File: config.mk
export PLATFORM = asap7
export DESIGN_NAME = ddr_axi_arb
export DESIGN_NICKNAME = d
export VERILOG_FILES = /design/src/rtl/ddr_axi_arb_pkg.sv /design/src/rtl/ddr_axi_arb_wq.sv /design/src/rtl/ddr_axi_arb.sv
export SDC_FILE = /design/constraint.sdc
export NUM_CORES = 1
export LEC_CHECK = 0
export BUFFER_PORTS_ARGS = -buffer_cell BUFx4_ASAP7_75t_R
export CORE_AREA = 1.5 1.5 21 21.2
export CORNER = TC
export DETAILED_ROUTE_END_ITERATION = 8
export DIE_AREA = 0 0 22.5 22.7
export PLACE_DENSITY = 0.69
export SLEW_MARGIN = 20
export SYNTH_ARGS = -nofsm -noshare
export SYNTH_HDL_FRONTEND = slang
export SYNTH_HIERARCHICAL = 1
export SYNTH_MINIMUM_KEEP_SIZE = 0
export SYNTH_SLANG_ARGS = --single-unit
File: constraint.sdc
# times in ps, capacitances in fF
create_clock -name gclk -period 440 [get_ports gclk]
set_input_delay 0 -clock gclk [delete_from_list [all_inputs] [get_ports gclk]]
set_output_delay 0 -clock gclk [all_outputs]
set_load 5 [all_outputs]
File: src/rtl/ddr_axi_arb_pkg.sv
`default_nettype none
//------------------------------------------------------------------------------
// Module   : ddr_axi_arb_pkg
// Purpose  : Shared types and constants for the three-way DDR AXI arbiter:
//            master index encoding, address FSM states, AXI field widths and
//            the round-robin successor helper.
// Ports    : none (package)
// Revision : 1.0 - initial release
//------------------------------------------------------------------------------
package ddr_axi_arb_pkg;

   localparam int IDX_W   = 2;
   localparam int N_MST   = 3;
   localparam int LEN_W   = 4;
   localparam int SIZE_W  = 3;
   localparam int BURST_W = 2;

   typedef enum logic [IDX_W-1:0] {
      M_AUDIO = 2'd0,
      M_DEMUX = 2'd1,
      M_GDMA  = 2'd2
   } master_e;

   typedef enum logic [0:0] {
      A_IDLE = 1'b0,
      A_BUSY = 1'b1
   } astate_e;

   // Round-robin successor: audio -> demux -> gdma -> audio
   function automatic logic [IDX_W-1:0] rr_next(input logic [IDX_W-1:0] idx);
      return (idx == 2'd2) ? 2'd0 : idx + 2'd1;
   endfunction

endpackage
`default_nettype wire

File: src/rtl/ddr_axi_arb_wq.sv
`default_nettype none
//------------------------------------------------------------------------------
// Module   : ddr_axi_arb_wq
// Purpose  : Write grant-order queue. Holds the master index of every granted
//            write so the write data channel follows address grant order.
// Ports    : i_clk, i_rst_n          clock, async active-low reset
//            i_push, i_push_idx      enqueue a master index
//            i_pop                   dequeue the head
//            o_head                  head index (0 while empty)
//            o_full, o_empty         occupancy flags
// Revision : 1.0 - initial release
//------------------------------------------------------------------------------
module ddr_axi_arb_wq
   import ddr_axi_arb_pkg::*;
#(
   parameter int WQ_DEPTH = 4
)(
   input  logic             i_clk,
   input  logic             i_rst_n,
   input  logic             i_push,
   input  logic [IDX_W-1:0] i_push_idx,
   input  logic             i_pop,
   output logic [IDX_W-1:0] o_head,
   output logic             o_full,
   output logic             o_empty
);

   localparam int AW = (WQ_DEPTH > 1) ? $clog2(WQ_DEPTH) : 1;

   logic [IDX_W-1:0] r_mem [WQ_DEPTH];
   logic [AW:0]      r_wr_ptr;
   logic [AW:0]      r_rd_ptr;
   logic             w_push_ok;
   logic             w_pop_ok;

   // Extra pointer bit distinguishes full from empty
   assign o_empty = (r_wr_ptr == r_rd_ptr);
   assign o_full  = (r_wr_ptr[AW] != r_rd_ptr[AW]) &&
                    (r_wr_ptr[AW-1:0] == r_rd_ptr[AW-1:0]);
   assign o_head  = o_empty ? '0 : r_mem[r_rd_ptr[AW-1:0]];

   // A push while full is legal only when the head leaves in the same cycle
   assign w_push_ok = i_push & (~o_full | i_pop);
   assign w_pop_ok  = i_pop & ~o_empty;

   always_ff @(posedge i_clk or negedge i_rst_n) begin
      if (!i_rst_n) begin
         r_wr_ptr <= '0;
         r_rd_ptr <= '0;
         for (int i = 0; i < WQ_DEPTH; i++) r_mem[i] <= '0;
      end else begin
         if (w_push_ok) begin
            r_mem[r_wr_ptr[AW-1:0]] <= i_push_idx;
            r_wr_ptr                <= r_wr_ptr + {{AW{1'b0}}, 1'b1};
         end
         if (w_pop_ok) r_rd_ptr <= r_rd_ptr + {{AW{1'b0}}, 1'b1};
      end
   end

endmodule
`default_nettype wire

File: src/rtl/ddr_axi_arb.sv
`default_nettype none
//------------------------------------------------------------------------------
// Module   : ddr_axi_arb
// Purpose  : Shares one DDR AXI master port between audio (read), demux
//            (write) and gdma (read/write). Round-robin address arbitration,
//            write data ordered by grant queue, read data routed by ID tag.
// Ports    : gclk, gresetn                   clock, async active-low reset
//            a*_<m> / aready_<m>             requester address channels
//            w*_<m> / wready_<m>             demux/gdma write data
//            r*_<m> / rready_<m>             audio/gdma read return
//            a*_ddr, w*_ddr, r*_ddr          DDR controller port (ID+2 bits)
//            rsp_err                         sticky unroutable read ID flag
// Revision : 1.0 - initial release
//------------------------------------------------------------------------------
module ddr_axi_arb
   import ddr_axi_arb_pkg::*;
#(
   parameter int ID_W     = 4,
   parameter int ADDR_W   = 32,
   parameter int DATA_W   = 64,
   parameter int WQ_DEPTH = 4
)(
   input  logic                  gclk,
   input  logic                  gresetn,
   // audio address
   input  logic [ID_W-1:0]       aid_audio,
   input  logic [ADDR_W-1:0]     aaddr_audio,
   input  logic                  avalid_audio,
   input  logic                  awrite_audio,
   input  logic [LEN_W-1:0]      alen_audio,
   input  logic [SIZE_W-1:0]     asize_audio,
   input  logic [BURST_W-1:0]    aburst_audio,
   output logic                  aready_audio,
   // demux address
   input  logic [ID_W-1:0]       aid_demux,
   input  logic [ADDR_W-1:0]     aaddr_demux,
   input  logic                  avalid_demux,
   input  logic                  awrite_demux,
   input  logic [LEN_W-1:0]      alen_demux,
   input  logic [SIZE_W-1:0]     asize_demux,
   input  logic [BURST_W-1:0]    aburst_demux,
   output logic                  aready_demux,
   // gdma address
   input  logic [ID_W-1:0]       aid_gdma,
   input  logic [ADDR_W-1:0]     aaddr_gdma,
   input  logic                  avalid_gdma,
   input  logic                  awrite_gdma,
   input  logic [LEN_W-1:0]      alen_gdma,
   input  logic [SIZE_W-1:0]     asize_gdma,
   input  logic [BURST_W-1:0]    aburst_gdma,
   output logic                  aready_gdma,
   // write data
   input  logic [ID_W-1:0]       wid_demux,
   input  logic [DATA_W-1:0]     wdata_demux,
   input  logic [DATA_W/8-1:0]   wstrb_demux,
   input  logic                  wlast_demux,
   input  logic                  wvalid_demux,
   output logic                  wready_demux,
   input  logic [ID_W-1:0]       wid_gdma,
   input  logic [DATA_W-1:0]     wdata_gdma,
   input  logic [DATA_W/8-1:0]   wstrb_gdma,
   input  logic                  wlast_gdma,
   input  logic                  wvalid_gdma,
   output logic                  wready_gdma,
   // read return
   output logic [ID_W-1:0]       rid_audio,
   output logic [DATA_W-1:0]     rdata_audio,
   output logic                  rlast_audio,
   output logic                  rvalid_audio,
   input  logic                  rready_audio,
   output logic [ID_W-1:0]       rid_gdma,
   output logic [DATA_W-1:0]     rdata_gdma,
   output logic                  rlast_gdma,
   output logic                  rvalid_gdma,
   input  logic                  rready_gdma,
   // DDR port
   output logic [ID_W+1:0]       aid_ddr,
   output logic [ADDR_W-1:0]     aaddr_ddr,
   output logic                  avalid_ddr,
   output logic                  awrite_ddr,
   output logic [LEN_W-1:0]      alen_ddr,
   output logic [SIZE_W-1:0]     asize_ddr,
   output logic [BURST_W-1:0]    aburst_ddr,
   input  logic                  aready_ddr,
   output logic [ID_W+1:0]       wid_ddr,
   output logic [DATA_W-1:0]     wdata_ddr,
   output logic [DATA_W/8-1:0]   wstrb_ddr,
   output logic                  wlast_ddr,
   output logic                  wvalid_ddr,
   input  logic                  wready_ddr,
   input  logic [ID_W+1:0]       rid_ddr,
   input  logic [DATA_W-1:0]     rdata_ddr,
   input  logic                  rlast_ddr,
   input  logic                  rvalid_ddr,
   output logic                  rready_ddr,
   output logic                  rsp_err
);

   astate_e              r_state;
   astate_e              w_state_nxt;
   logic [IDX_W-1:0]     r_rr;
   logic [N_MST-1:0]     w_elig;
   logic                 w_found;
   logic [IDX_W-1:0]     w_win;
   logic [IDX_W-1:0]     w_cand;
   logic                 w_grant;
   logic [ID_W-1:0]      w_sel_aid;
   logic [ADDR_W-1:0]    w_sel_aaddr;
   logic                 w_sel_awrite;
   logic [LEN_W-1:0]     w_sel_alen;
   logic [SIZE_W-1:0]    w_sel_asize;
   logic [BURST_W-1:0]   w_sel_aburst;
   logic [IDX_W-1:0]     w_q_head;
   logic                 w_q_full;
   logic                 w_q_empty;
   logic                 w_q_pop;
   logic [IDX_W-1:0]     w_rsel;

   //---------------------------------------------------------------- arbitration
   // Audio only reads and demux only writes; mismatched requests never win.
   assign w_elig[0] = avalid_audio & ~awrite_audio;
   assign w_elig[1] = avalid_demux &  awrite_demux & ~w_q_full;
   assign w_elig[2] = avalid_gdma  & (~awrite_gdma | ~w_q_full);

   // First eligible requester at or after the round-robin pointer
   always_comb begin
      w_found = 1'b0;
      w_win   = '0;
      w_cand  = r_rr;
      for (int k = 0; k < N_MST; k++) begin
         if (!w_found && w_elig[w_cand]) begin
            w_found = 1'b1;
            w_win   = w_cand;
         end
         w_cand = rr_next(w_cand);
      end
   end

   always_comb begin
      case (w_win)
         M_DEMUX: begin
            w_sel_aid = aid_demux; w_sel_aaddr = aaddr_demux; w_sel_awrite = awrite_demux;
            w_sel_alen = alen_demux; w_sel_asize = asize_demux; w_sel_aburst = aburst_demux;
         end
         M_GDMA: begin
            w_sel_aid = aid_gdma; w_sel_aaddr = aaddr_gdma; w_sel_awrite = awrite_gdma;
            w_sel_alen = alen_gdma; w_sel_asize = asize_gdma; w_sel_aburst = aburst_gdma;
         end
         default: begin
            w_sel_aid = aid_audio; w_sel_aaddr = aaddr_audio; w_sel_awrite = awrite_audio;
            w_sel_alen = alen_audio; w_sel_asize = asize_audio; w_sel_aburst = aburst_audio;
         end
      endcase
   end

   //---------------------------------------------------------------- address FSM
   always_ff @(posedge gclk or negedge gresetn) begin
      if (!gresetn) r_state <= A_IDLE;
      else          r_state <= w_state_nxt;
   end

   always_comb begin
      w_state_nxt = r_state;
      case (r_state)
         A_IDLE:  if (w_found)    w_state_nxt = A_BUSY;
         A_BUSY:  if (aready_ddr) w_state_nxt = A_IDLE;
         default:                 w_state_nxt = A_IDLE;
      endcase
   end

   always_comb begin
      w_grant      = (r_state == A_IDLE) & w_found;
      aready_audio = w_grant & (w_win == M_AUDIO);
      aready_demux = w_grant & (w_win == M_DEMUX);
      aready_gdma  = w_grant & (w_win == M_GDMA);
      avalid_ddr   = (r_state == A_BUSY);
   end

   // Fields are captured at grant and held through A_BUSY
   always_ff @(posedge gclk or negedge gresetn) begin
      if (!gresetn) begin
         aid_ddr    <= '0;
         aaddr_ddr  <= '0;
         awrite_ddr <= 1'b0;
         alen_ddr   <= '0;
         asize_ddr  <= '0;
         aburst_ddr <= '0;
         r_rr       <= '0;
      end else if (w_grant) begin
         aid_ddr    <= {w_win, w_sel_aid};
         aaddr_ddr  <= w_sel_aaddr;
         awrite_ddr <= w_sel_awrite;
         alen_ddr   <= w_sel_alen;
         asize_ddr  <= w_sel_asize;
         aburst_ddr <= w_sel_aburst;
         r_rr       <= rr_next(w_win);
      end
   end

   //---------------------------------------------------------------- write data
   ddr_axi_arb_wq #(.WQ_DEPTH(WQ_DEPTH)) u_wq (
      .i_clk      (gclk),
      .i_rst_n    (gresetn),
      .i_push     (w_grant & w_sel_awrite),
      .i_push_idx (w_win),
      .i_pop      (w_q_pop),
      .o_head     (w_q_head),
      .o_full     (w_q_full),
      .o_empty    (w_q_empty)
   );

   // Only demux or gdma can ever be queued; anything but gdma means demux
   always_comb begin
      wid_ddr      = '0;
      wdata_ddr    = '0;
      wstrb_ddr    = '0;
      wlast_ddr    = 1'b0;
      wvalid_ddr   = 1'b0;
      wready_demux = 1'b0;
      wready_gdma  = 1'b0;
      if (!w_q_empty) begin
         if (w_q_head == M_GDMA) begin
            wid_ddr     = {w_q_head, wid_gdma};
            wdata_ddr   = wdata_gdma;
            wstrb_ddr   = wstrb_gdma;
            wlast_ddr   = wlast_gdma;
            wvalid_ddr  = wvalid_gdma;
            wready_gdma = wready_ddr;
         end else begin
            wid_ddr      = {w_q_head, wid_demux};
            wdata_ddr    = wdata_demux;
            wstrb_ddr    = wstrb_demux;
            wlast_ddr    = wlast_demux;
            wvalid_ddr   = wvalid_demux;
            wready_demux = wready_ddr;
         end
      end
   end

   assign w_q_pop = wvalid_ddr & wready_ddr & wlast_ddr;

   //---------------------------------------------------------------- read data
   assign w_rsel       = rid_ddr[ID_W+1:ID_W];
   assign rid_audio    = rid_ddr[ID_W-1:0];
   assign rid_gdma     = rid_ddr[ID_W-1:0];
   assign rdata_audio  = rdata_ddr;
   assign rdata_gdma   = rdata_ddr;
   assign rlast_audio  = rlast_ddr;
   assign rlast_gdma   = rlast_ddr;
   assign rvalid_audio = rvalid_ddr & (w_rsel == M_AUDIO);
   assign rvalid_gdma  = rvalid_ddr & (w_rsel == M_GDMA);

   // Unroutable beats are accepted and discarded so the DDR port never stalls
   always_comb begin
      case (w_rsel)
         M_AUDIO: rready_ddr = rready_audio;
         M_GDMA:  rready_ddr = rready_gdma;
         default: rready_ddr = 1'b1;
      endcase
   end

   always_ff @(posedge gclk or negedge gresetn) begin
      if (!gresetn)                         rsp_err <= 1'b0;
      else if (rvalid_ddr && w_rsel[0])     rsp_err <= 1'b1;
   end

endmodule
`default_nettype wire

# Yosys cells after proc, flatten, opt, wreduce, memory -nomap -nowiden
# Cells that the tools add are included.
dict set report op_classes {
  add_sub_neg 5
  n_mul 0
  div 0
  order_cmp 6
  n_eq_ne 9
  shifts 0
  n_mux 46
  n_bitwise 24
  n_reduce_logical 9
}
# operator n
set op_table {}
lappend op_table {{$mux 64} 2}
lappend op_table {{$pmux 32 s2} 1}
lappend op_table {{$mux 2} 10}
lappend op_table {{$mux 1} 16}
lappend op_table {{$mux 8} 2}
lappend op_table {{$pmux 4 s2} 2}
lappend op_table {{$and 1x1->1} 15}
lappend op_table {{$eq 2x2->1 const B} 5}
lappend op_table {{$lt 2x3->1 const B} 3}
lappend op_table {{$bwmux 8} 1}
lappend op_table {{$add 2x1->2 const B} 3}
lappend op_table {{$add 3x1->3 const B} 2}
lappend op_table {{$bmux 1 s2} 3}
lappend op_table {{$ge 3x3->1 const B} 2}
lappend op_table {{$mux 6} 1}
lappend op_table {{$not 2->3} 2}
lappend op_table {{$pmux 1 s2} 3}
lappend op_table {{$pmux 3 s2} 1}
lappend op_table {{$logic_and 1x1->1} 5}
lappend op_table {{$not 1->1} 5}
lappend op_table {{$bmux 2 s2} 1}
lappend op_table {{$demux 2 s2} 1}
lappend op_table {{$logic_not 2->1} 2}
lappend op_table {{$mux 4} 1}
lappend op_table {{8 further kinds} 10}
dict set report totals {
  regBits 66
  latch_bits 0
  ramBits 0
  mem_bits_ro 0
  out_inout_bits 276
  word_cells 114
  memories 0
}

# Longest topological paths before layout
# Gate-level depths: netlist of the first run.
dict set report depth {
  word_depth 18
  ltp_mapped 14
}

# Cells and area by module
# Netlist of the first run, hierarchy kept.
# mod instances cells_each area_per_inst_um2
set by_module_without_submodules {}
lappend by_module_without_submodules {ddr_axi_arb 1 706 79.942}
lappend by_module_without_submodules {ddr_axi_arb_wq 1 80 11.708}

# Least setup slack after synthesis of the first run
# No wires, ideal clock.
dict set report synth_timing {
  kind {reg-to-reg}
  startpoint {reg u_wq.r_rd_ptr[1]}
  endpoint {reg u_wq/r_mem[7] (netlist bit)}
  arrival_time_ps 437.0
  slack_ps -15.8
  path_stages_with_launch 14
  n_path_buf 3
  cell_sequence {DFFASRHQNx1 BUFx6f XOR2x2 OR3x1 OA21x2 INVx1 BUFx2 AND3x1 OA21x2 AND3x1 OR4x1 BUFx6f AND3x1 AO21x2}
}
# item line_no
set synth_lines {}
lappend synth_lines {{start: declaration} ddr_axi_arb_wq.sv:32} ;# logic [AW:0] r_rd_ptr;
lappend synth_lines {{start signal: assignment} ddr_axi_arb_wq.sv:56} ;# if (w_pop_ok) r_rd_ptr <= r_rd_ptr + {{AW{1'b0}}, 1'b1};
lappend synth_lines {{$not 2->3 (implied by the code)} ddr_axi_arb_wq.sv:40} ;# assign o_head = o_empty ? '0 : r_mem[r_rd_ptr[AW-1:0]];
lappend synth_lines {{$bmux 2 s2} ddr_axi_arb_wq.sv:40}
lappend synth_lines {{$mux 2 (implied by the code) (2 in a row)} ddr_axi_arb_wq.sv:40}
lappend synth_lines {{$mux 2 *} ddr_axi_arb_wq.sv:40}
lappend synth_lines {{via w_q_head[0]} ddr_axi_arb.sv:113} ;# logic [IDX_W-1:0] w_q_head;
lappend synth_lines {{$eq 2x2->1 *} ddr_axi_arb.sv:222} ;# if (w_q_head == M_GDMA) begin
lappend synth_lines {{$mux 1 *} ddr_axi_arb.sv:222}
lappend synth_lines {{$mux 1 *} ddr_axi_arb.sv:221} ;# if (!w_q_empty) begin
lappend synth_lines {{via wvalid_ddr} ddr_axi_arb.sv:89} ;# output logic wvalid_ddr,
lappend synth_lines {{$and 1x1->1 * (2 in a row)} ddr_axi_arb.sv:240} ;# assign w_q_pop = wvalid_ddr & wready_ddr & wlast_ddr;
lappend synth_lines {{via w_q_pop} ddr_axi_arb.sv:116} ;# logic w_q_pop;
lappend synth_lines {{$or 1x1->1 *} ddr_axi_arb_wq.sv:43} ;# assign w_push_ok = i_push & (~o_full | i_pop);
lappend synth_lines {{$and 1x1->1 *} ddr_axi_arb_wq.sv:43}
lappend synth_lines {{end signal: indexed assignment} ddr_axi_arb_wq.sv:53} ;# r_mem[r_wr_ptr[AW-1:0]] <= i_push_idx;
lappend synth_lines {{end: declaration} ddr_axi_arb_wq.sv:30} ;# logic [IDX_W-1:0] r_mem [WQ_DEPTH];
# Mark *: on every way through the listed nets, which the timed path passes. The rest lies on a longest branch. The select of a mux whose other input is x is not followed.
# A chain may end at the register's enable or synchronous reset.

# Worst setup path after layout of the first run
dict set report layout_timing {
  startpoint {reg u_wq.r_rd_ptr[1]}
  endpoint {reg u_wq/r_mem[5] (netlist bit)}
}
# item line_no
set layout_lines {}
lappend layout_lines {{$not 2->3 (implied by the code)} ddr_axi_arb_wq.sv:40}
lappend layout_lines {{$bmux 2 s2} ddr_axi_arb_wq.sv:40}
lappend layout_lines {{$mux 2 (implied by the code) (2 in a row)} ddr_axi_arb_wq.sv:40}
lappend layout_lines {{$mux 2 *} ddr_axi_arb_wq.sv:40}
lappend layout_lines {{via w_q_head[0]} ddr_axi_arb.sv:113}
lappend layout_lines {{$eq 2x2->1 *} ddr_axi_arb.sv:222}
lappend layout_lines {{$mux 1} ddr_axi_arb.sv:222}
lappend layout_lines {{$mux 1} ddr_axi_arb.sv:221}
lappend layout_lines {{$and 1x1->1} ddr_axi_arb.sv:240}
lappend layout_lines {{$and 1x1->1 *} ddr_axi_arb.sv:240}
lappend layout_lines {{via w_q_pop} ddr_axi_arb.sv:116}
lappend layout_lines {{$or 1x1->1 *} ddr_axi_arb_wq.sv:43}
lappend layout_lines {{$and 1x1->1 *} ddr_axi_arb_wq.sv:43}
# Marked as above.

==> results.ini, run 1 <==
[floorplanning]
die_h_microns=22.7
initial_core_util=0.243
core_sq_um=378
fp-row-count=72
pin_count=651
dieWidth_microns=22.5
die_area_sq_um=511

[critical_path]
start_kind=flop
cpMostUsedCell=OA21x2
r2r_cells=12
crit_path_top_delay_cell=DFFASRHQNx1
crit_required_ps=487
cp_max_fo=11
worst-path-buf-inv=2
reg2reg_from=u_wq/r_rd_ptr[1]$_DFFE_PN0P_
crit_cells=12
max_stage_delay_ps=73
crit_arrival_ps=479
critPathLaunch=u_wq/r_rd_ptr[1]$_DFFE_PN0P_
endpoint_kind=flop
cp_cell_sequence=XOR2x2 -> OR3x1 -> OA21x2 -> INVx2 -> NAND2x2 -> AND2x2 -> OA21x2 -> AND3x2 -> OR4x1 -> BUFx4f -> NAND2x1 -> AO21x2
path_class=flop to flop
crit_family=simple AND/OR/NAND/NOR gates

[sta]
setup_tns_ps=0
min_period_ps=432
period_share=0.982
fmax_ghz=2.31
rsz0062_at_grt=true
relSlewSlack=0.476
setup_viol=0
drv_slew=0
hold_violations=0
finClkSkew_ps=4.49
tightest_slew_ps=168

[cells_and_area]
regArea_sq_um=24.6
layout.cells.non_filler=1532
multi_input_area_sq_um=48.8
diodes=0
syn_to_final_growth_pct=65.9
fillCellCount=1653
layout.nets=1759
drive_above_1_share=0.656

[drt]
wl_per_cell_microns=2.64
vias=10300
m3_length_mm=1.63
drt_iter0_markers=426
m2_length_mm=1.24
wl_m4_microns=876
avgViaCountPerCell=6.73
wirelength_mm=4.04
drt.antenna.violating_nets=0
remaining_drc_errors=0
first_pass_iters=5

[clocking]
clockRootBuffer=BUFx4
path_clk_slew_ps=23
cts-htree-levels=3
clk_latency_ps=64
clockBufferDepth=2
numCtsBuffers=9
numClockSinks=65
cts_tree=built

[job]
maxCapViolCount=0

[synthesis]
syn_inst=786
syn_area_per_cell_sq_um=0.117
ys_seq_area_frac=0.269
synth.cell_area_sq_um=91.7
synth_cell_type_count=34
ys_ff_latch=65
yosys_warnings=33

[hold_path]
hp-start=rdata_ddr[18]
hold_path.class=input pin to output port
worstHoldPathCells=0

[outcome]
status=finished, final reports clean

[placement]
numPortBuffers=443
dp_hpwl_mm=2.88
routabilityCongestion=0.604
dpl.cell_count=1252

[grt]
track_usage=0.0907
grt_pass1_wl_mm=5.80
gr-total-overflow=0
grt_max_degree=81
grt_pass1_vias=9671

[cell families (layout without fill, tap and decap cells)]
logic type             Yosys count  count (layout)  synth area share
other                            2              65          0.000955
AO/OA/AOI/OAI                  198             198             0.279
buffers and inverters          271             810             0.199
flip-flops                      65              65             0.269
AND/OR/NAND/NOR                242             242             0.238
XOR/XNOR                         8               8            0.0140
[sequential cells by signal, summed over array words and instances, names as in the netlist, 2 cells and up]
name and flops:
asize_ddr 3, aid_ddr 6, aburst_ddr 2, u_wq/r_wr_ptr 3, aaddr_ddr 32, alen_ddr 4, u_wq/r_mem 8, u_wq/r_rd_ptr 3
[cell usage in the layout (no fill, tap or decap), drive strengths merged, types with 4 or more instances in the layout]
master | Yosys | layout
TIEHI | 2 | 65
OA21 | 6 | 6
AO21 | 90 | 90
AO32 | 16 | 16
INV | 71 | 73
OR4 | 4 | 4
NOR2 | 4 | 4
OA211 | 5 | 5
AO221 | 45 | 45
BUF | 200 | 737
AND2 | 87 | 87
NAND2 | 12 | 12
XNOR2 | 5 | 5
AO31 | 29 | 29
AOI21 | 4 | 4
AND3 | 124 | 124
DFFASRHQN | 65 | 65
[worst paths after layout]
path                       slack, ps                      endpoint
setup / recovery                   8     u_wq/r_mem[5]$_DFFE_PN0P_
hold / removal                   0.1               rdata_audio[18]
setup reg to reg                   8     u_wq/r_mem[5]$_DFFE_PN0P_
hold reg to reg                   72        aid_ddr[5]$_DFFE_PN0P_
max in group asynchronous        378  u_wq/r_wr_ptr[1]$_DFFE_PN0P_
min in group asynchronous          5     aaddr_ddr[31]$_DFFE_PN0P_
[synthesized netlist by cell type]
master       count  area, sq um
AO21x1          85         7.44
NOR3x1           2        0.321
AO21x2           5        0.510
AND3x1         124         10.8
XNOR2x2          5        0.802
OA33x2           1        0.146
BUFx2          185         13.5
OA31x2           1        0.219
BUFx4f           2        0.233
AO221x2         20         3.21
NOR2x1           4        0.350
OR4x1            4        0.408
OA211x2          5        0.583
XOR2x2           3        0.481
AO221x1         25         3.65
AO31x2          29         6.77
AND4x1           3        0.306
DFFASRHQNx1     65         24.6
AND5x2           1        0.292
OR2x2            2        0.175
OR3x1            2        0.175
AO32x1          16         1.87
OAI21x1          1        0.117
AOI21x1          4        0.467
OA21x2           6        0.612
TIEHIx1          2       0.0875
INVx3            1       0.0729
AND2x2          87         7.61
BUFx3            9        0.787
NOR3x2           1        0.292
INVx1           69         3.02
BUFx6f           4        0.583
INVx2            1       0.0583
NAND2x1         12         1.05
[through the flow]
step,util,area (sq um),hold WS (ps),setup slack [ps]
6_report,0.402,152,0.149,7.85
5_1_grt,0.402,152,0.0783,-8.71
4_1_cts,0.399,151,-12.9,1.64
2_1_floorplan,-,94.6,-21.2,2.66
3_3_place_gp,0.345,130,0.149,24.9
3_5_place_dp,0.345,130,0.149,19.3
[layer usage]
metal,global-route usage,vias to the layer above,part of all wire
M1,-,3721,-
M2,0.179,5127,0.31
M3,0.162,1079,0.40
M4,0.0736,256,0.22
M5,0.0261,127,0.058
M6,0.0144,6,0.015
M7,0,-,0
[area by class of cell]
cell class	instances	area share
well taps	144	0.0276
tie cells	65	0.0187
clock buffers	13	0.00949
inverters	71	0.0209
clock inverters	2	0.000959
repair buffers	724	0.439
multi-input cells	448	0.321
flip-flops and latches	65	0.162
[what timing repair did]
action / 4_1_cts / 5_1_grt
hold buffers: 254 / 10
endpoints found under the setup margin: 79 / 109
setup buffers: 0 / 1
hold endpoints to repair: 115 / 6
Power of run 1 is left out: the tool's default activity adds up to more than one toggle a clock period on the data nets, which glitch-free logic cannot reach.
==> run 2: changes to the inputs <==
--- a/config.mk
+++ b/config.mk
@@ -10,7 +10,7 @@
 export CORNER = TC
 export DETAILED_ROUTE_END_ITERATION = 8
 export DIE_AREA = 0 0 22.5 22.7
-export PLACE_DENSITY = 0.69
+export PLACE_DENSITY = 0.65
 export SLEW_MARGIN = 20
 export SYNTH_ARGS = -nofsm -noshare
 export SYNTH_HDL_FRONTEND = slang
==> results.ini, run 2 (synthesis results as in run 1) <==
[critical_path]
crit_required_ps=440  ; was 487 ps
crit_cells=7  ; was 12
max_stage_delay_ps=71  ; was 73 ps
worst-path-buf-inv=4  ; was 2
path_class=flop to output port  ; was flop to flop
cp_max_fo=69  ; was 11
cp_cell_sequence=XOR2x2 -> OR3x2 -> INVx1 -> INVx2 -> BUFx4 -> AND2x2 -> BUFx4  ; was XOR2x2 -> OR3x1 -> OA21x2 -> INVx2 -> NAND2x2 -> AND2x2 -> OA21x2 -> AND3x2 -> OR4x1 -> BUFx4f -> NAND2x1 -> AO21x2
r2r_slack_ps=15  ; was 8 ps
critPathLaunch=u_wq/r_rd_ptr[0]$_DFFE_PN0P_  ; was u_wq/r_rd_ptr[1]$_DFFE_PN0P_
endpoint=wdata_ddr[22]  ; was u_wq/r_mem[5]$_DFFE_PN0P_
r2r_cells=10  ; was 12
start_kind=flop  ; unchanged
crit_arrival_ps=431  ; was 479 ps
r2r_end=aaddr_ddr[1]$_DFFE_PN0P_  ; was u_wq/r_mem[5]$_DFFE_PN0P_
reg2reg_from=u_wq/r_rd_ptr[0]$_DFFE_PN0P_  ; was u_wq/r_rd_ptr[1]$_DFFE_PN0P_
endpoint_kind=output port  ; was flop
crit_family=buffers and inverters  ; was simple AND/OR/NAND/NOR gates
cpMostUsedCell=BUFx4  ; was OA21x2
crit_path_top_delay_cell=DFFASRHQNx1  ; unchanged

[clocking]
numClockSinks=65  ; unchanged
numCtsBuffers=9  ; unchanged
cts_tree=built  ; unchanged
clockRootBuffer=BUFx4  ; unchanged
clk_latency_ps=65  ; was 64 ps
cts-htree-levels=3  ; unchanged
path_clk_slew_ps=20  ; was 23 ps
clockBufferDepth=2  ; unchanged

[sta]
relSlewSlack=0.516  ; was 0.476
drv_slew=0  ; unchanged
min_period_ps=431  ; was 432 ps
hold_violations=0  ; unchanged
rsz0062_at_grt=true  ; unchanged
finClkSkew_ps=4.30  ; was 4.49 ps
fmax_ghz=2.32  ; was 2.31 GHz
tightest_slew_ps=155  ; was 168 ps
period_share=0.979  ; was 0.982
setup_viol=0  ; unchanged

[cells_and_area]
top_register=aaddr_ddr  ; unchanged
final_common_cell=BUFx4  ; unchanged
syn_to_final_growth_pct=67.0  ; was 65.9%
diodes=0  ; unchanged
layout.cells.non_filler=1542  ; was 1532
largest_reg_flops=32  ; unchanged
drive_above_1_share=0.660  ; was 0.656
top_regs=aaddr_ddr (32), u_wq/r_mem (8), aid_ddr (6)  ; unchanged
layout.nets=1769  ; was 1759
mostFrequentLayoutCells=BUFx4 (452), BUFx2 (263), AND3x1 (123)  ; was BUFx4 (452), BUFx2 (265), AND3x1 (123)
final_core_util=0.405  ; was 0.402

[grt]
grt_max_degree=70  ; was 81
gr-total-overflow=0  ; unchanged
track_usage=0.0878  ; was 0.0907
grt_pass1_vias=9604  ; was 9671
grt_pass1_wl_mm=5.65  ; was 5.80 mm

[placement]
dp_hpwl_mm=2.92  ; was 2.88 mm
routabilityCongestion=0.602  ; was 0.604
dpl.cell_count=1263  ; was 1252
numPortBuffers=443  ; unchanged

[drt]
drt_iter0_markers=308  ; was 426
wl_per_cell_microns=2.53  ; was 2.64 microns
first_pass_iters=4  ; was 5
vias=10200  ; was 10300
avgViaCountPerCell=6.63  ; was 6.73
drt.antenna.violating_nets=0  ; unchanged
wirelength_mm=3.90  ; was 4.04 mm
remaining_drc_errors=0  ; unchanged

[hold_path]
hold_path.class=input pin to output port  ; unchanged

[floorplanning]
core_sq_um=378  ; unchanged
dieWidth_microns=22.5  ; unchanged
fp-row-count=72  ; unchanged
die_h_microns=22.7  ; unchanged
pin_count=651  ; unchanged
initial_core_util=0.243  ; unchanged
die_area_sq_um=511  ; unchanged

[job]
maxCapViolCount=0  ; unchanged

[outcome]
status=finished, final reports clean  ; unchanged

run 2: cell types whose count changed in the layout (fill, tap and decap cells not counted), sizes merged:
cell and delta:
BUF +11, INV -1
run 2: how the worst min path moves through the flow:
stage | start | slack, ps | depth (start not counted) | end
after floorplan | gresetn | -21 | 0 | aaddr_ddr[0]$_DFFE_PN0P_
after global placement | rdata_ddr[12] | 0.1 | 0 | rdata_audio[12]
after detailed placement | rdata_ddr[12] | 0.1 | 0 | rdata_audio[12]
after CTS | aaddr_audio[16] | -13 | 3 | aaddr_ddr[16]$_DFFE_PN0P_
after global routing | aid_gdma[3] | 0.04 | 4 | aid_ddr[3]$_DFFE_PN0P_
final | rdata_ddr[8] | 0.1 | 0 | rdata_audio[8]
run 2: cell type report:
class	count	area, sq um
fillers	1668	225
multi-input cells	448	48.8
clock inverters	1	0.0875
well taps	144	4.20
inverters	71	3.19
tie cells	65	2.84
repair buffers	734	67.6
clock buffers	14	1.65
flip-flops and latches	65	24.6
run 2: metal layers:
layer	share of wire	wire, microns	up-vias	global-route usage
M7	0	0	-	0
M2	0.31	1190	5072	0.173
M4	0.22	847	286	0.0714
M5	0.061	239	117	0.0279
M3	0.40	1550	1009	0.154
M6	0.017	65	2	0.0149
M1	-	-	3741	-
run 2: what timing repair did:
item                                    in CTS  in global routing
endpoints found under the setup margin      68                 57
setup buffers                                1                  1
pin swaps                                    0                  3
hold buffers                               257                  5
endpoints found under the hold margin      113                  4
run 2: stage by stage:
stage,hold WS [ps],cell area [sq um],worst slack (ps),setup TNS (ps)
6_report,0.118,153,9.31,0
5_1_grt,0.0391,153,-1.18,-1.22
4_1_cts,-12.5,152,1.21,0
3_5_place_dp,0.149,131,22.9,0
3_3_place_gp,0.149,131,27.5,0
2_1_floorplan,-21.2,94.6,2.66,0
Power of run 2 is left out for the same reason.
==> run 3: changes to the inputs <==
--- a/config.mk
+++ b/config.mk
@@ -10,6 +10,7 @@
 export CORNER = TC
 export DETAILED_ROUTE_END_ITERATION = 8
 export DIE_AREA = 0 0 22.5 22.7
+export GPL_TIMING_DRIVEN = 0
 export PLACE_DENSITY = 0.65
 export SLEW_MARGIN = 20
 export SYNTH_ARGS = -nofsm -noshare
==> results.ini, run 3 (synthesis results as in run 1) <==
[floorplanning]
initial_core_util=0.243  ; unchanged
pin_count=651  ; unchanged
die_area_sq_um=511  ; unchanged
core_sq_um=378  ; unchanged
die_h_microns=22.7  ; unchanged
fp-row-count=72  ; unchanged
dieWidth_microns=22.5  ; unchanged

[sta]
fmax_ghz=2.31  ; was 2.32 GHz
drv_slew=0  ; unchanged
rsz0062_at_grt=true  ; unchanged
relSlewSlack=0.606  ; was 0.516
tightest_slew_ps=126  ; was 155 ps
hold_violations=0  ; unchanged
min_period_ps=433  ; was 431 ps
finClkSkew_ps=4.15  ; was 4.30 ps
period_share=0.984  ; was 0.979
setup_viol=0  ; unchanged

[cells_and_area]
largest_reg_flops=32  ; unchanged
drive_above_1_share=0.723  ; was 0.660
top_regs=aaddr_ddr (32), u_wq/r_mem (8), aid_ddr (6)  ; unchanged
mostFrequentLayoutCells=BUFx4 (590), BUFx2 (427), AND3x1 (123)  ; was BUFx4 (452), BUFx2 (263), AND3x1 (123)
syn_to_final_growth_pct=96.8  ; was 67.0%
final_core_util=0.477  ; was 0.405
layout.cells.non_filler=1854  ; was 1542
final_common_cell=BUFx4  ; unchanged
design_area_sq_um=180  ; was 153 sq um
layout.nets=2081  ; was 1769
top_register=aaddr_ddr  ; unchanged
diodes=0  ; unchanged

[drt]
wirelength_mm=4.78  ; was 3.90 mm
wl_m4_microns=947  ; was 847 microns
remaining_drc_errors=0  ; unchanged
first_pass_iters=4  ; unchanged
m2_length_mm=1.41  ; was 1.19 mm
m3_length_mm=2.04  ; was 1.55 mm
drt_iter0_markers=260  ; was 308
wl_per_cell_microns=2.58  ; was 2.53 microns
vias=11800  ; was 10200
avgViaCountPerCell=6.39  ; was 6.63
drt.antenna.violating_nets=0  ; unchanged

[critical_path]
endpoint=u_wq/r_mem[6]$_DFFE_PN0P_  ; was wdata_ddr[22]
endpoint_kind=flop  ; was output port
path_class=flop to flop  ; was flop to output port
start_kind=flop  ; unchanged
r2r_slack_ps=7  ; was 15 ps
crit_required_ps=488  ; was 440 ps
r2r_end=u_wq/r_mem[6]$_DFFE_PN0P_  ; was aaddr_ddr[1]$_DFFE_PN0P_
reg2reg_from=u_wq/r_rd_ptr[1]$_DFFE_PN0P_  ; was u_wq/r_rd_ptr[0]$_DFFE_PN0P_
cp_max_fo=7  ; was 69
crit_path_top_delay_cell=DFFASRHQNx1  ; unchanged
cp_cell_sequence=BUFx6f -> XOR2x2 -> OR3x2 -> OA21x2 -> INVx4 -> NAND2x2 -> AND2x2 -> OA21x2 -> AND3x2 -> OR4x2 -> BUFx6f -> NAND2x1 -> AO21x2  ; was XOR2x2 -> OR3x2 -> INVx1 -> INVx2 -> BUFx4 -> AND2x2 -> BUFx4
max_stage_delay_ps=62  ; was 71 ps
crit_arrival_ps=481  ; was 431 ps
r2r_cells=13  ; was 10
critPathLaunch=u_wq/r_rd_ptr[1]$_DFFE_PN0P_  ; was u_wq/r_rd_ptr[0]$_DFFE_PN0P_

[clocking]
cts_tree=built  ; unchanged
clk_latency_ps=65  ; about the same
numClockSinks=65  ; unchanged
numCtsBuffers=9  ; unchanged
clockBufferDepth=2  ; unchanged
path_clk_slew_ps=23  ; was 20 ps
clockRootBuffer=BUFx4  ; unchanged
cts-htree-levels=3  ; unchanged

[placement]
dpl_cell_area_sq_um=158  ; was 131 sq um
routabilityCongestion=0.619  ; was 0.602
dpl.cell_count=1574  ; was 1263
numPortBuffers=581  ; was 443
dp_hpwl_mm=3.85  ; was 2.92 mm

[power_and_ir_drop]
p_per_area_nw_per_um2=19700
p_leak_nw=160
ir_drop_mv=7.26

[grt]
gr-total-overflow=0  ; unchanged
grt_pass1_wl_mm=6.79  ; was 5.65 mm
track_usage=0.107  ; was 0.0878
grt_max_degree=66  ; was 70
grt_pass1_vias=11100  ; was 9604

[outcome]
status=finished, final reports clean  ; unchanged

[job]
maxCapViolCount=0  ; unchanged

[hold_path]
hold_path.class=input pin to flop  ; was input pin to output port

run 3: cell count changes in the layout (fill, tap and decap cells not counted), sizes merged:
cell,change
BUF,+313
INV,-1
run 3: worst min-delay path by stage:
stage	start	endpoint	slack, ps	cells past startpoint
finish	aaddr_gdma[4]	aaddr_ddr[4]$_DFFE_PN0P_	3	4
global route	aaddr_gdma[4]	aaddr_ddr[4]$_DFFE_PN0P_	0.4	4
CTS	aaddr_gdma[8]	aaddr_ddr[8]$_DFFE_PN0P_	0.2	4
detailed placement	aready_ddr	avalid_ddr$_DFF_PN0_	19	2
global placement	aready_ddr	avalid_ddr$_DFF_PN0_	19	2
floorplan	gresetn	aaddr_ddr[0]$_DFFE_PN0P_	-21	0
run 3: routing by layer:
metal	GRT usage	up-vias
M6	0	2
M2	0.197	5882
M4	0.0841	334
M1	-	4364
M3	0.204	1256
M5	0.0434	2
M7	0	-
run 3: power by group:
group | internal, mW | total (mW) | switching, mW
sequential | 0.301 | 0.341 | 0.0403
clock | 0.0843 | 0.150 | 0.0654
combinational | 1.53 | 3.06 | 1.53
run 3: worst max-delay path: cells and delay by family, from the launching register on:
kind            cells  cell delay (ps)
compound gates      3               73
flops               1               62
xor+xnor            1               34
buf+inv             3               64
simple gates        6              178
run 3: cell type report:
cell class | count | area, sq um
flip-flops and latches | 65 | 24.6
tie cells | 65 | 2.84
inverters | 71 | 3.21
plain buffers | 199 | 15.5
multi-input cells | 448 | 49.0
repair buffers | 847 | 79.1
fillers | 1789 | 198
clock buffers | 15 | 1.98
well taps | 144 | 4.20
run 3: per-stage QoR:
stage          total power [mW]  hold slack (ps)  setup slack, ps  TNS, ps
6_report                   3.55             3.18             6.86        0
5_1_grt                    3.67            0.442            -5.73    -93.7
4_1_cts                    3.52            0.173            0.163        0
3_5_place_dp               3.12             19.3            -30.3     -256
3_3_place_gp               3.11             19.1            -30.3     -233
2_1_floorplan              2.26            -21.2             2.66        0
run 3: timing repair:
action | 4_1_cts | 5_1_grt
pin swaps | 3 | 6
hold endpoints to repair | 114 | 3
hold buffers | 247 | 4
setup endpoints to repair | 42 | 41
gates cloned | 1 | 0
setup buffers | 8 | 6
Power figures use the tool's default switching activity.
